### config.mk
export PLATFORM = ihp-sg13g2
export DESIGN_NAME = hitmark_loader
export DESIGN_NICKNAME = d
export VERILOG_FILES = /design/src/rtl/hitmark_pkg.sv /design/src/rtl/hitmark_loader.sv
export SDC_FILE = /design/constraint.sdc
export NUM_CORES = 1
export LEC_CHECK = 0
export ABC_AREA = 1
export BUFFER_PORTS_ARGS = -buffer_cell sg13g2_buf_1
export CAP_MARGIN = 20
export CORE_MARGIN = 30
export CORE_UTILIZATION = 60
export CTS_CLUSTER_SIZE = 4
export DETAILED_ROUTE_END_ITERATION = 12
export GPL_TIMING_DRIVEN = 0
export PLACE_DENSITY = 0.92
export SYNTH_ARGS = -nofsm -noshare
export SYNTH_HDL_FRONTEND = slang
export SYNTH_SLANG_ARGS = --single-unit
export TNS_END_PERCENT = 100
### constraint.sdc
create_clock -name clk -period 3 [get_ports clk]
set_input_delay 0.15 -clock clk [delete_from_list [all_inputs] [get_ports clk]]
set_output_delay 0.15 -clock clk [all_outputs]
set_load 0.02 [all_outputs]
### src/rtl/hitmark_pkg.sv
// Shared types and constants for the hitmark sprite path.
package hitmark_pkg;

    localparam int unsigned H_SIZE         = 16;
    localparam int unsigned V_SIZE         = 16;
    localparam int unsigned PIX_PER_SPRITE = H_SIZE * V_SIZE;
    localparam int unsigned CODE_W         = 4;

    typedef enum logic [2:0] {
        IDLE,
        FETCH,
        WR_LO,
        WR_HI,
        DONE
    } loader_state_t;

    // One stream byte carries two palette codes; the low nibble is drawn first.
    typedef struct packed {
        logic [CODE_W-1:0] hi;
        logic [CODE_W-1:0] lo;
    } pix_pair_t;

endpackage

### src/rtl/hitmark_loader.sv
// Byte-stream loader for the hitmark sprite RAM: unpacks two palette codes
// per byte and writes them sequentially into one sprite slot or the whole RAM.
module hitmark_loader
    import hitmark_pkg::*;
#(
    parameter int unsigned ADDR  = 10,
    parameter int unsigned PIX_W = 4
) (
    input  logic              clk,
    input  logic              reset,
    input  logic              start,
    input  logic              load_all,
    input  logic [ADDR-9:0]   slot,
    input  logic              gate_en,
    input  logic              vblank,
    input  logic [7:0]        s_data,
    input  logic              s_valid,
    output logic              s_ready,
    output logic              we,
    output logic [ADDR-1:0]   addr_w,
    output logic [PIX_W-1:0]  pixel_out,
    output logic              busy,
    output logic              done
);

    loader_state_t   state_q, state_d;
    logic [ADDR-1:0] cnt_q, cnt_d;
    logic [ADDR-1:0] end_q, end_d;
    pix_pair_t       pair_q, pair_d;
    logic            we_d;
    logic [ADDR-1:0] addr_d;
    logic [PIX_W-1:0] pix_d;
    logic            busy_d;
    logic            done_d;
    pix_pair_t       in_pair;

    assign in_pair = pix_pair_t'(s_data);

    // Byte acceptance is only offered while waiting for data, optionally held off outside vblank.
    assign s_ready = (state_q == FETCH) && (!gate_en || vblank);

    // Next-state and next-output logic; the counter always holds the address of the next write.
    always_comb begin
        state_d = state_q;
        cnt_d   = cnt_q;
        end_d   = end_q;
        pair_d  = pair_q;
        we_d    = 1'b0;
        addr_d  = addr_w;
        pix_d   = pixel_out;
        busy_d  = 1'b0;
        done_d  = 1'b0;
        case (state_q)
            IDLE: begin
                if (start) begin
                    cnt_d   = load_all ? '0 : {slot, 8'h00};
                    end_d   = load_all ? '1 : {slot, 8'hFF};
                    busy_d  = 1'b1;
                    state_d = FETCH;
                end
            end
            FETCH: begin
                busy_d = 1'b1;
                if (s_valid && s_ready) begin
                    pair_d  = in_pair;
                    we_d    = 1'b1;
                    addr_d  = cnt_q;
                    pix_d   = PIX_W'(in_pair.lo);
                    cnt_d   = cnt_q + ADDR'(1);
                    state_d = WR_LO;
                end
            end
            WR_LO: begin
                busy_d  = 1'b1;
                we_d    = 1'b1;
                addr_d  = cnt_q;
                pix_d   = PIX_W'(pair_q.hi);
                state_d = WR_HI;
            end
            WR_HI: begin
                // Equality end test lets a full load stop at the top address without wrapping.
                if (cnt_q == end_q) begin
                    done_d  = 1'b1;
                    state_d = DONE;
                end else begin
                    busy_d  = 1'b1;
                    cnt_d   = cnt_q + ADDR'(1);
                    state_d = FETCH;
                end
            end
            DONE: begin
                state_d = IDLE;
            end
            default: begin
                state_d = IDLE;
            end
        endcase
    end

    // State, datapath and registered outputs.
    always_ff @(posedge clk) begin
        if (reset) begin
            state_q   <= IDLE;
            cnt_q     <= '0;
            end_q     <= '0;
            pair_q    <= '0;
            we        <= 1'b0;
            addr_w    <= '0;
            pixel_out <= '0;
            busy      <= 1'b0;
            done      <= 1'b0;
        end else begin
            state_q   <= state_d;
            cnt_q     <= cnt_d;
            end_q     <= end_d;
            pair_q    <= pair_d;
            we        <= we_d;
            addr_w    <= addr_d;
            pixel_out <= pix_d;
            busy      <= busy_d;
            done      <= done_d;
        end
    end

endmodule

==> impl_metrics.toml, run 1 <==
[die]
die_height_microns = 136
tap_cell_count = 0
floorplan.initialDensity_pct = 63.6
fp.dieArea_sq_mm = 0.0184
die_w_microns = 136
placementRows = 19
coreArea_sq_mm = 0.00538
io-pin-count = 35

[min_path]
timing.hold.worst_endpoint = "we$_SDFF_PP0_"
start_point_of_the_worst_hold_path = "reset"
min_path_type = "in -> reg"
hold_path_depth = 2

[sta]
tns_ps = 0
timing.final.max_slew_violations = 0
finalSetupViolations = 0
finalClockSkew_ps = 6.71
timing.fmax_mhz = 593
final_min_period_over_clock_period_pct = 56.2
relSlewSlack_pct = 91.7
setup_repair_after_global_routing_missed_its_margin = "no"
max_slew.worst_pin.slew_ps = 207
hold_violations = 0
number_of_max_fanout_violations_in_the_final_report = 0
finalCriticalPeriod_ps = 1690

[outcome]
run_status = "finished clean"

[synthesis]
mappedNetlistArea_sq_mm = 0.00342
yosys.cell_types.count = 22
synth-seq-area-share_pct = 53.0
ys_seq_elements = 37
post_synth_inst_count = 233
post_synth.cell_area_avg_sq_um = 14.7
ys.warnings.count = 1

[routing]
drt_wirelength_mm = 7.39
route.antenna.remaining_nets = 0
routedLengthmetal2_mm = 3.70
drt_drc_violations_left = 0
dr.pass1.iters = 4
dr.first_iter.drc_count = 138
routed_wire_length_per_instance_microns = 22.7
metal3_wirelength_mm = 3.22
wl_metal4_microns = 467
via_count = 1839
avgViaCountPerCell = 5.66

[clocking]
worstSkewPairLatency_ps = 230
cts_tree = "built"
number_of_gates_given_a_new_drive_strength_after_cts = 0
numClockSinks = 37
clkSlewWorstSetupHoldPaths_ps = 40
clock_tree.root_cell = "sg13g2_buf_4"
post_cts_repair_timing_setup_buffer_count = 0
postCtsHoldBufs = 0
clock_path_buffers = 2
tritoncts_buffer_count = 9
htree_levels = 3

[power_and_ir_drop]
vdd.ir_drop.worst_v = 0.00324
power_per_cell_area_mw_per_mm2 = 300
power.static_leakage_uw = 0.0962

[placed_design]
place_congestion = 0.514
dp_hpwl_mm = 5.68
dp.cells = 313
port_buffers = 33

[global_routing]
grt_pass1_wl_mm = 11.5
initial_antenna_violation_count = 0
grt_util_all_layers_pct = 5.76
number_of_global_route_vias_before_repair = 1794
pin_count_of_the_biggest_net_entering_global_routing = 9
grt_overflow_total = 0

[setup_path]
type_of_the_setup_path_with_the_least_slack = "reg -> reg"
worst_r2r_endpoint = "cnt_q[3]$_SDFFE_PP0P_"
cp-start-kind = "flop"
end_kind = "flop"
timing.critical_path.buf_inv = 2
timing.reg2reg.setup_slack_ps = 1310
critical_path.top_delay_family = "simple AND/OR/NAND/NOR gates"
worst_path_largest_cell_delay_ps = 240
worst-path-stages = 10
worst_path_most_repeated_cell = "sg13g2_nand3_1"
required_ps = 3100
cell_by_cell_trace_of_the_critical_path = "nand3_1, nor3_2, nand4_1, nand2_1, nand3_1, buf_2, buf_1, nand3_1, nand2_1, nor2_1"
critical_path_arrival_ps = 1790
critical_path.slowest_cell = "sg13g2_dfrbpq_1"
path_max_fanout = 8
reg2reg_from = "cnt_q[1]$_SDFFE_PP0P_"
timing.reg2reg.worst_path_depth = 10

[final_layout]
post_route_cells_drive_above_1_share_pct = 7.08
fillerInstances = 236
most_frequent_standard_cell_in_the_layout_excluding_fill_and_tap_cells = "sg13g2_buf_1"
number_of_nets_in_the_layout = 341
finish.cell_count_without_fillers = 325
mostFrequentLayoutCells = "sg13g2_buf_1, sg13g2_dfrbpq_1, sg13g2_tiehi, sg13g2_a21oi_1, sg13g2_nand2_1"
final_util_pct = 77.2
insertedDiodeCount = 0
area.growth.synth_to_final_pct = 21.3

[run]
max-cap-violations = 0
-- cells in the mapped netlist --
master	instances	area, sq um
sg13g2_buf_2	2	18.1
sg13g2_xor2_1	2	29.0
sg13g2_nor2_1	31	225
sg13g2_nor4_1	1	10.9
sg13g2_o21ai_1	22	200
sg13g2_and2_1	1	9.07
sg13g2_nand2b_1	3	27.2
sg13g2_nor3_1	3	27.2
sg13g2_nand2_2	6	65.3
sg13g2_tiehi	1	7.26
sg13g2_dfrbpq_1	37	1810
sg13g2_nor3_2	1	16.3
sg13g2_nor2b_1	1	9.07
sg13g2_buf_1	5	36.3
sg13g2_nor2_2	1	10.9
sg13g2_a21oi_1	35	318
sg13g2_nand3_1	19	172
sg13g2_nand4_1	3	32.7
sg13g2_a21oi_2	1	14.5
sg13g2_nand2_1	33	240
sg13g2_inv_1	22	120
sg13g2_inv_2	3	21.8
-- routing by layer --
layer	up-vias	share of wire (%)	global-route usage, %
Metal2	816	50	15.2
Metal4	0	6.3	0
Metal1	941	-	-
Metal5	-	0	0
Metal3	82	44	8.56
-- worst reg2reg max path, stage by stage, from the launching register on --
cell and delay (ps):
sg13g2_dfrbpq_1 240, sg13g2_nand3_1 200, sg13g2_nor3_2 180, sg13g2_nand4_1 210, sg13g2_nand2_1 100, sg13g2_nand3_1 170
sg13g2_buf_2 140, sg13g2_buf_1 160, sg13g2_nand3_1 70, sg13g2_nand2_1 50, sg13g2_nor2_1 60
-- logic make-up after synthesis --
family	share of synthesized area, %
AOI/OAI and AO/OA	15.5
xor gates and xnor gates	0.848
buffers and inverters	5.73
DFF	53.0
other	0.212
and+or+nand+nor	24.7
-- area by class of cell --
cell class,count,area [sq um],area share (%)
Multi-Input combinational cell,163,1410,33.9
Clock buffer,9,131,3.15
Tie cell,37,269,6.47
Clock inverter,3,16.3,0.394
Timing Repair Buffer,44,319,7.70
Sequential cell,37,1810,43.7
Buffer,7,54.4,1.31
Inverter,25,142,3.41
-- registers in the layout, summed over array words and instances (netlist names) --
signal	flops
addr_w	10
busy	1
cnt_q	10
done	1
end_q	3
pair_q	4
pixel_out	4
state_q	3
we	1
-- per-stage QoR --
step	area (sq um)	worst slack (ps)	total power [uW]	hold slack, ps
after detailed placement	4000	1350	1020	285
after floorplan	3680	1730	941	269
after CTS	4150	1330	1250	90.3
final	4150	1310	1250	87.3
after global placement	3920	1580	1000	274
after global routing	4150	1120	1300	95.3
-- how the worst max path moves through the flow --
stage	from	endpoint	slack (ps)
2_1_floorplan	state_q[2]$_SDFFE_PP0P_	cnt_q[8]$_SDFFE_PP0P_	1730
3_3_place_gp	cnt_q[2]$_SDFFE_PP0P_	cnt_q[3]$_SDFFE_PP0P_	1580
3_5_place_dp	cnt_q[2]$_SDFFE_PP0P_	cnt_q[3]$_SDFFE_PP0P_	1350
4_1_cts	cnt_q[2]$_SDFFE_PP0P_	cnt_q[3]$_SDFFE_PP0P_	1330
5_1_grt	cnt_q[2]$_SDFFE_PP0P_	cnt_q[3]$_SDFFE_PP0P_	1120
6_report	cnt_q[1]$_SDFFE_PP0P_	cnt_q[3]$_SDFFE_PP0P_	1310
-- power breakdown --
part	internal, uW	switching [uW]
registers	757	28.6
logic	76.0	159
clock network	113	113
total	946	300
Note: power is estimated with default switching activity, not from simulation.
==> run 2, diff against run 1 <==
Settings changed: CORE_UTILIZATION 60 to 56, PLACE_DENSITY 0.92 to 0.87.
Clock period 3 ns to 1.57 ns, I/O delays scaled along.
==> impl_metrics.toml, run 2 (synthesized netlist as in run 1, its figures left out) <==
[global_routing]
pin_count_of_the_biggest_net_entering_global_routing = 9
grt_util_all_layers_pct = 5.07
grt_pass1_wl_mm = 10.9
initial_antenna_violation_count = 0
number_of_global_route_vias_before_repair = 1742
grt_overflow_total = 0

[sta]
max_slew.worst_pin.slew_ps = 193
finalSetupViolations = 0
timing.fmax_mhz = 677
hold_violations = 0
finalCriticalPeriod_ps = 1480
timing.final.max_slew_violations = 0
relSlewSlack_pct = 92.3
finalClockSkew_ps = 5.94
final_min_period_over_clock_period_pct = 94.1
number_of_max_fanout_violations_in_the_final_report = 0

[final_layout]
finish.cell_count_without_fillers = 335
post_route_cells_drive_above_1_share_pct = 8.36
area.growth.synth_to_final_pct = 24.1
mostFrequentLayoutCells = "sg13g2_buf_1, sg13g2_dfrbpq_1, sg13g2_tiehi, sg13g2_a21oi_1, sg13g2_nand2_1"
final_cell_area_sq_mm = 0.00425
number_of_nets_in_the_layout = 351
final_util_pct = 72.2
biggestRegsByFlops = "addr_w (10), cnt_q (10)"
insertedDiodeCount = 0
most_frequent_standard_cell_in_the_layout_excluding_fill_and_tap_cells = "sg13g2_buf_1"

[placed_design]
dp_hpwl_mm = 5.71
dp.cells = 313
place_congestion = 0.540
instance_area_after_placement_sq_mm = 0.00400
port_buffers = 33

[die]
fp.dieArea_sq_mm = 0.0191
placementRows = 20
die_height_microns = 138
tap_cell_count = 0
floorplan.initialDensity_pct = 58.2
die_w_microns = 138
coreArea_sq_mm = 0.00588
io-pin-count = 35

[clocking]
clock_path_buffers = 2
tritoncts_buffer_count = 9
cts_tree = "built"
numClockSinks = 37
htree_levels = 3
clkSlewWorstSetupHoldPaths_ps = 40
clock_tree.root_cell = "sg13g2_buf_4"
postCtsHoldBufs = 0
worstSkewPairLatency_ps = 220

[routing]
route.antenna.remaining_nets = 0
routed_wire_length_per_instance_microns = 20.8
drt_wirelength_mm = 6.96
via_count = 1824
drt_drc_violations_left = 0
dr.pass1.iters = 4
dr.first_iter.drc_count = 110
avgViaCountPerCell = 5.44

[power_and_ir_drop]
power_per_cell_area_mw_per_mm2 = 564
power.static_leakage_uw = 0.122
vdd.ir_drop.worst_v = 0.00350
final_total_pwr_uw = 2400

[run]
max-cap-violations = 0

[setup_path]
required_ps = 1660
path_max_fanout = 8
reg2reg_from = "cnt_q[2]$_SDFFE_PP0P_"
end_kind = "flop"
type_of_the_setup_path_with_the_least_slack = "reg -> reg"
cp-start-kind = "flop"
startpoint = "cnt_q[2]$_SDFFE_PP0P_"
critical_path_arrival_ps = 1570

[min_path]
min_path_type = "in -> reg"
start_point_of_the_worst_hold_path = "reset"

[outcome]
run_status = "finished clean"
-- run 2: path summary, 6_finish.rpt --
kind	end	slack [ps]	cells past startpoint
worst max-delay path	cnt_q[3]$_SDFFE_PP0P_	90	10
worst min register to register	addr_w[1]$_SDFFE_PP0P_	290	2
worst max register to register	cnt_q[3]$_SDFFE_PP0P_	90	10
worst min-delay path	we$_SDFF_PP0_	20	2
-- run 2: stage by stage --
stage               setup TNS, ps  hold slack (ps)  setup WS, ps
floorplan                       0              211           301
global route                -20.8             9.44         -15.1
detailed placement          -38.3              247         -12.3
global placement                0              275           139
CTS                             0             8.87          54.0
finish                          0             22.1          92.8
-- run 2: timing repair --
action                                  CTS  global route
gates resized for setup                   1             6
endpoints found under the hold margin     0             0
pin swaps                                 2             3
endpoints found under the setup margin   12            20
setup buffers                             2             8
-- run 2: power breakdown --
group	switching (uW)	internal (uW)	total, uW
Clock	212	216	428
Combinational	306	167	473
Sequential	48.7	1450	1500
-- run 2: routing by layer --
layer   vias to the layer above  global-route usage, %  wire [microns]
Metal2                      795                   12.7            3440
Metal3                       63                   8.11            3150
Metal1                      964                      -               -
Metal4                        2                      0             359
Metal5                        -                      0               7
-- run 2: cell type report --
cell class                 count  area (sq um)
timing repair buffer          54           415
sequential                    37          1810
buffer                         7          54.4
multi-input combinational    163          1410
inverter                      25           142
tie                           37           269
clock buffer                   9           131
clock inverter                 3          16.3
fill                         274          1630
-- run 2: worst max-delay path, stage by stage, from the launching register on --
cell and delay (ps):
sg13g2_dfrbpq_1 230, sg13g2_nand3_1 140, sg13g2_nor3_2 170, sg13g2_nand4_1 180, sg13g2_nand2_1 90, sg13g2_nand3_1 140, sg13g2_buf_2 130, sg13g2_buf_2 120
sg13g2_nand3_1 50, sg13g2_nand2_1 50, sg13g2_nor2_1 60
==> run 3, diff against run 2 <==
Settings changed: PLACE_DENSITY 0.87 to not set, PLACE_DENSITY_LB_ADDON set to 0.2.
==> impl_metrics.toml, run 3 (synthesized netlist as in run 1, its figures left out) <==
[outcome]
run_status = "finished clean"

[final_layout]
post_route_cells_drive_above_1_share_pct = 9.28
insertedDiodeCount = 0
number_of_nets_in_the_layout = 350
most_frequent_standard_cell_in_the_layout_excluding_fill_and_tap_cells = "sg13g2_buf_1"
seqCellArea_sq_mm = 0.00182
fillerInstances = 303
area.growth.synth_to_final_pct = 24.0
biggestRegsByFlops = "addr_w (10), cnt_q (10)"
multi_input_area_sq_mm = 0.00141
final_util_pct = 72.2
mostFrequentLayoutCells = "sg13g2_buf_1, sg13g2_tiehi, sg13g2_a21oi_1, sg13g2_dfrbpq_1, sg13g2_nand2_1"
final_cell_area_sq_mm = 0.00424

[sta]
final_min_period_over_clock_period_pct = 93.0
timing.final.max_slew_violations = 0
number_of_max_fanout_violations_in_the_final_report = 0
finalSetupViolations = 0
hold_violations = 0
tns_ps = 0
hold_ws_ps = 20.5
relSlewSlack_pct = 92.1
finalCriticalPeriod_ps = 1460
max_slew.worst_pin.slew_ps = 198
finalClockSkew_ps = 4.79
timing.fmax_mhz = 685

[global_routing]
grt_overflow_total = 0
initial_antenna_violation_count = 0
pin_count_of_the_biggest_net_entering_global_routing = 9
grt_util_all_layers_pct = 5.01
grt_pass1_wl_mm = 10.8
number_of_global_route_vias_before_repair = 1730

[power_and_ir_drop]
power_per_cell_area_mw_per_mm2 = 566
power.static_leakage_uw = 0.116
vdd.ir_drop.worst_v = 0.00349
final_total_pwr_uw = 2400

[routing]
route.antenna.remaining_nets = 0
drt_drc_violations_left = 0
via_count = 1797
dr.pass1.iters = 4
drt_wirelength_mm = 7.10
dr.first_iter.drc_count = 124
routed_wire_length_per_instance_microns = 21.3
avgViaCountPerCell = 5.38

[clocking]
tritoncts_buffer_count = 9
worstSkewPairLatency_ps = 220
htree_levels = 3
clkSlewWorstSetupHoldPaths_ps = 40
clock_tree.root_cell = "sg13g2_buf_4"
cts_tree = "built"
numClockSinks = 37
clock_path_buffers = 2
postCtsHoldBufs = 0

[placed_design]
instance_area_after_placement_sq_mm = 0.00400
place_congestion = 0.536
dp_hpwl_mm = 5.49
port_buffers = 33

[die]
fp.dieArea_sq_mm = 0.0191
coreArea_sq_mm = 0.00588
placementRows = 20
floorplan.initialDensity_pct = 58.2
tap_cell_count = 0
io-pin-count = 35
die_height_microns = 138
die_w_microns = 138

[setup_path]
path_max_fanout = 8
type_of_the_setup_path_with_the_least_slack = "reg -> reg"
cp-start-kind = "flop"
critical_path_arrival_ps = 1560
required_ps = 1670
end_kind = "flop"

[run]
max-cap-violations = 0

[min_path]
min_path_type = "in -> reg"
## run 3: changes by cell type in the layout (fill, tap and decap cells not counted), sizes merged
cell  previous run  this run
buf             70        69
## run 3: report_power, final
| group | internal, uW | switching (uW) | total (uW) |
|---|---|---|---|
| combinational | 168 | 306 | 475 |
| clock | 216 | 213 | 428 |
| sequential | 1450 | 48.9 | 1500 |
## run 3: per-layer routing
metal   GRT usage, %  wire length (microns)
Metal2          12.5                   3460
Metal3          8.06                   3210
Metal4             0                    430
Metal5             0                      0
## run 3: worst max-delay path: stages, from the launching register on
cell             delay (ps)
sg13g2_dfrbpq_1         180
sg13g2_inv_2             40
sg13g2_nand2_2           70
sg13g2_nor2_2            80
sg13g2_and2_1           120
sg13g2_nand2_2           70
sg13g2_buf_2            130
sg13g2_nand2_2           60
sg13g2_nand2_2           60
sg13g2_a21oi_2          120
sg13g2_buf_8            120
sg13g2_nand2_2          100
sg13g2_buf_1             90
sg13g2_nand2_1           40
sg13g2_a21oi_1           70
## run 3: path summary, 6_finish.rpt
kind | startpoint | to | slack, ps | cells after the start
setup / recovery | state_q[2]$_SDFFE_PP0P_ | cnt_q[6]$_SDFFE_PP0P_ | 110 | 14
hold / removal | reset | state_q[1]$_SDFFE_PP0P_ | 20 | 2
setup reg to reg | state_q[2]$_SDFFE_PP0P_ | cnt_q[6]$_SDFFE_PP0P_ | 110 | 14
hold reg to reg | pair_q[7]$_SDFFE_PP0P_ | pair_q[7]$_SDFFE_PP0P_ | 290 | 2
## run 3: layout make-up
cell class,count,area share (%)
clock buffers,9,3.08
repair buffers,53,9.66
tie cells,37,6.33
inverters,25,3.33
plain buffers,7,1.28
flip-flops and latches,37,42.8
multi-input cells,163,33.1
clock inverters,3,0.385
## run 3: what timing repair did
action	CTS	global route
setup buffers	1	8
setup endpoints to repair	12	22
pin swaps	0	4
endpoints found under the hold margin	0	0
resized for setup	2	8
## run 3: stage by stage
step | setup slack (ps) | std cells
6_report | 110 | 334
5_1_grt | -15.6 | 334
4_1_cts | 8.61 | 326
3_5_place_dp | -20.8 | 313
3_3_place_gp | 133 | 302
2_1_floorplan | 301 | 269
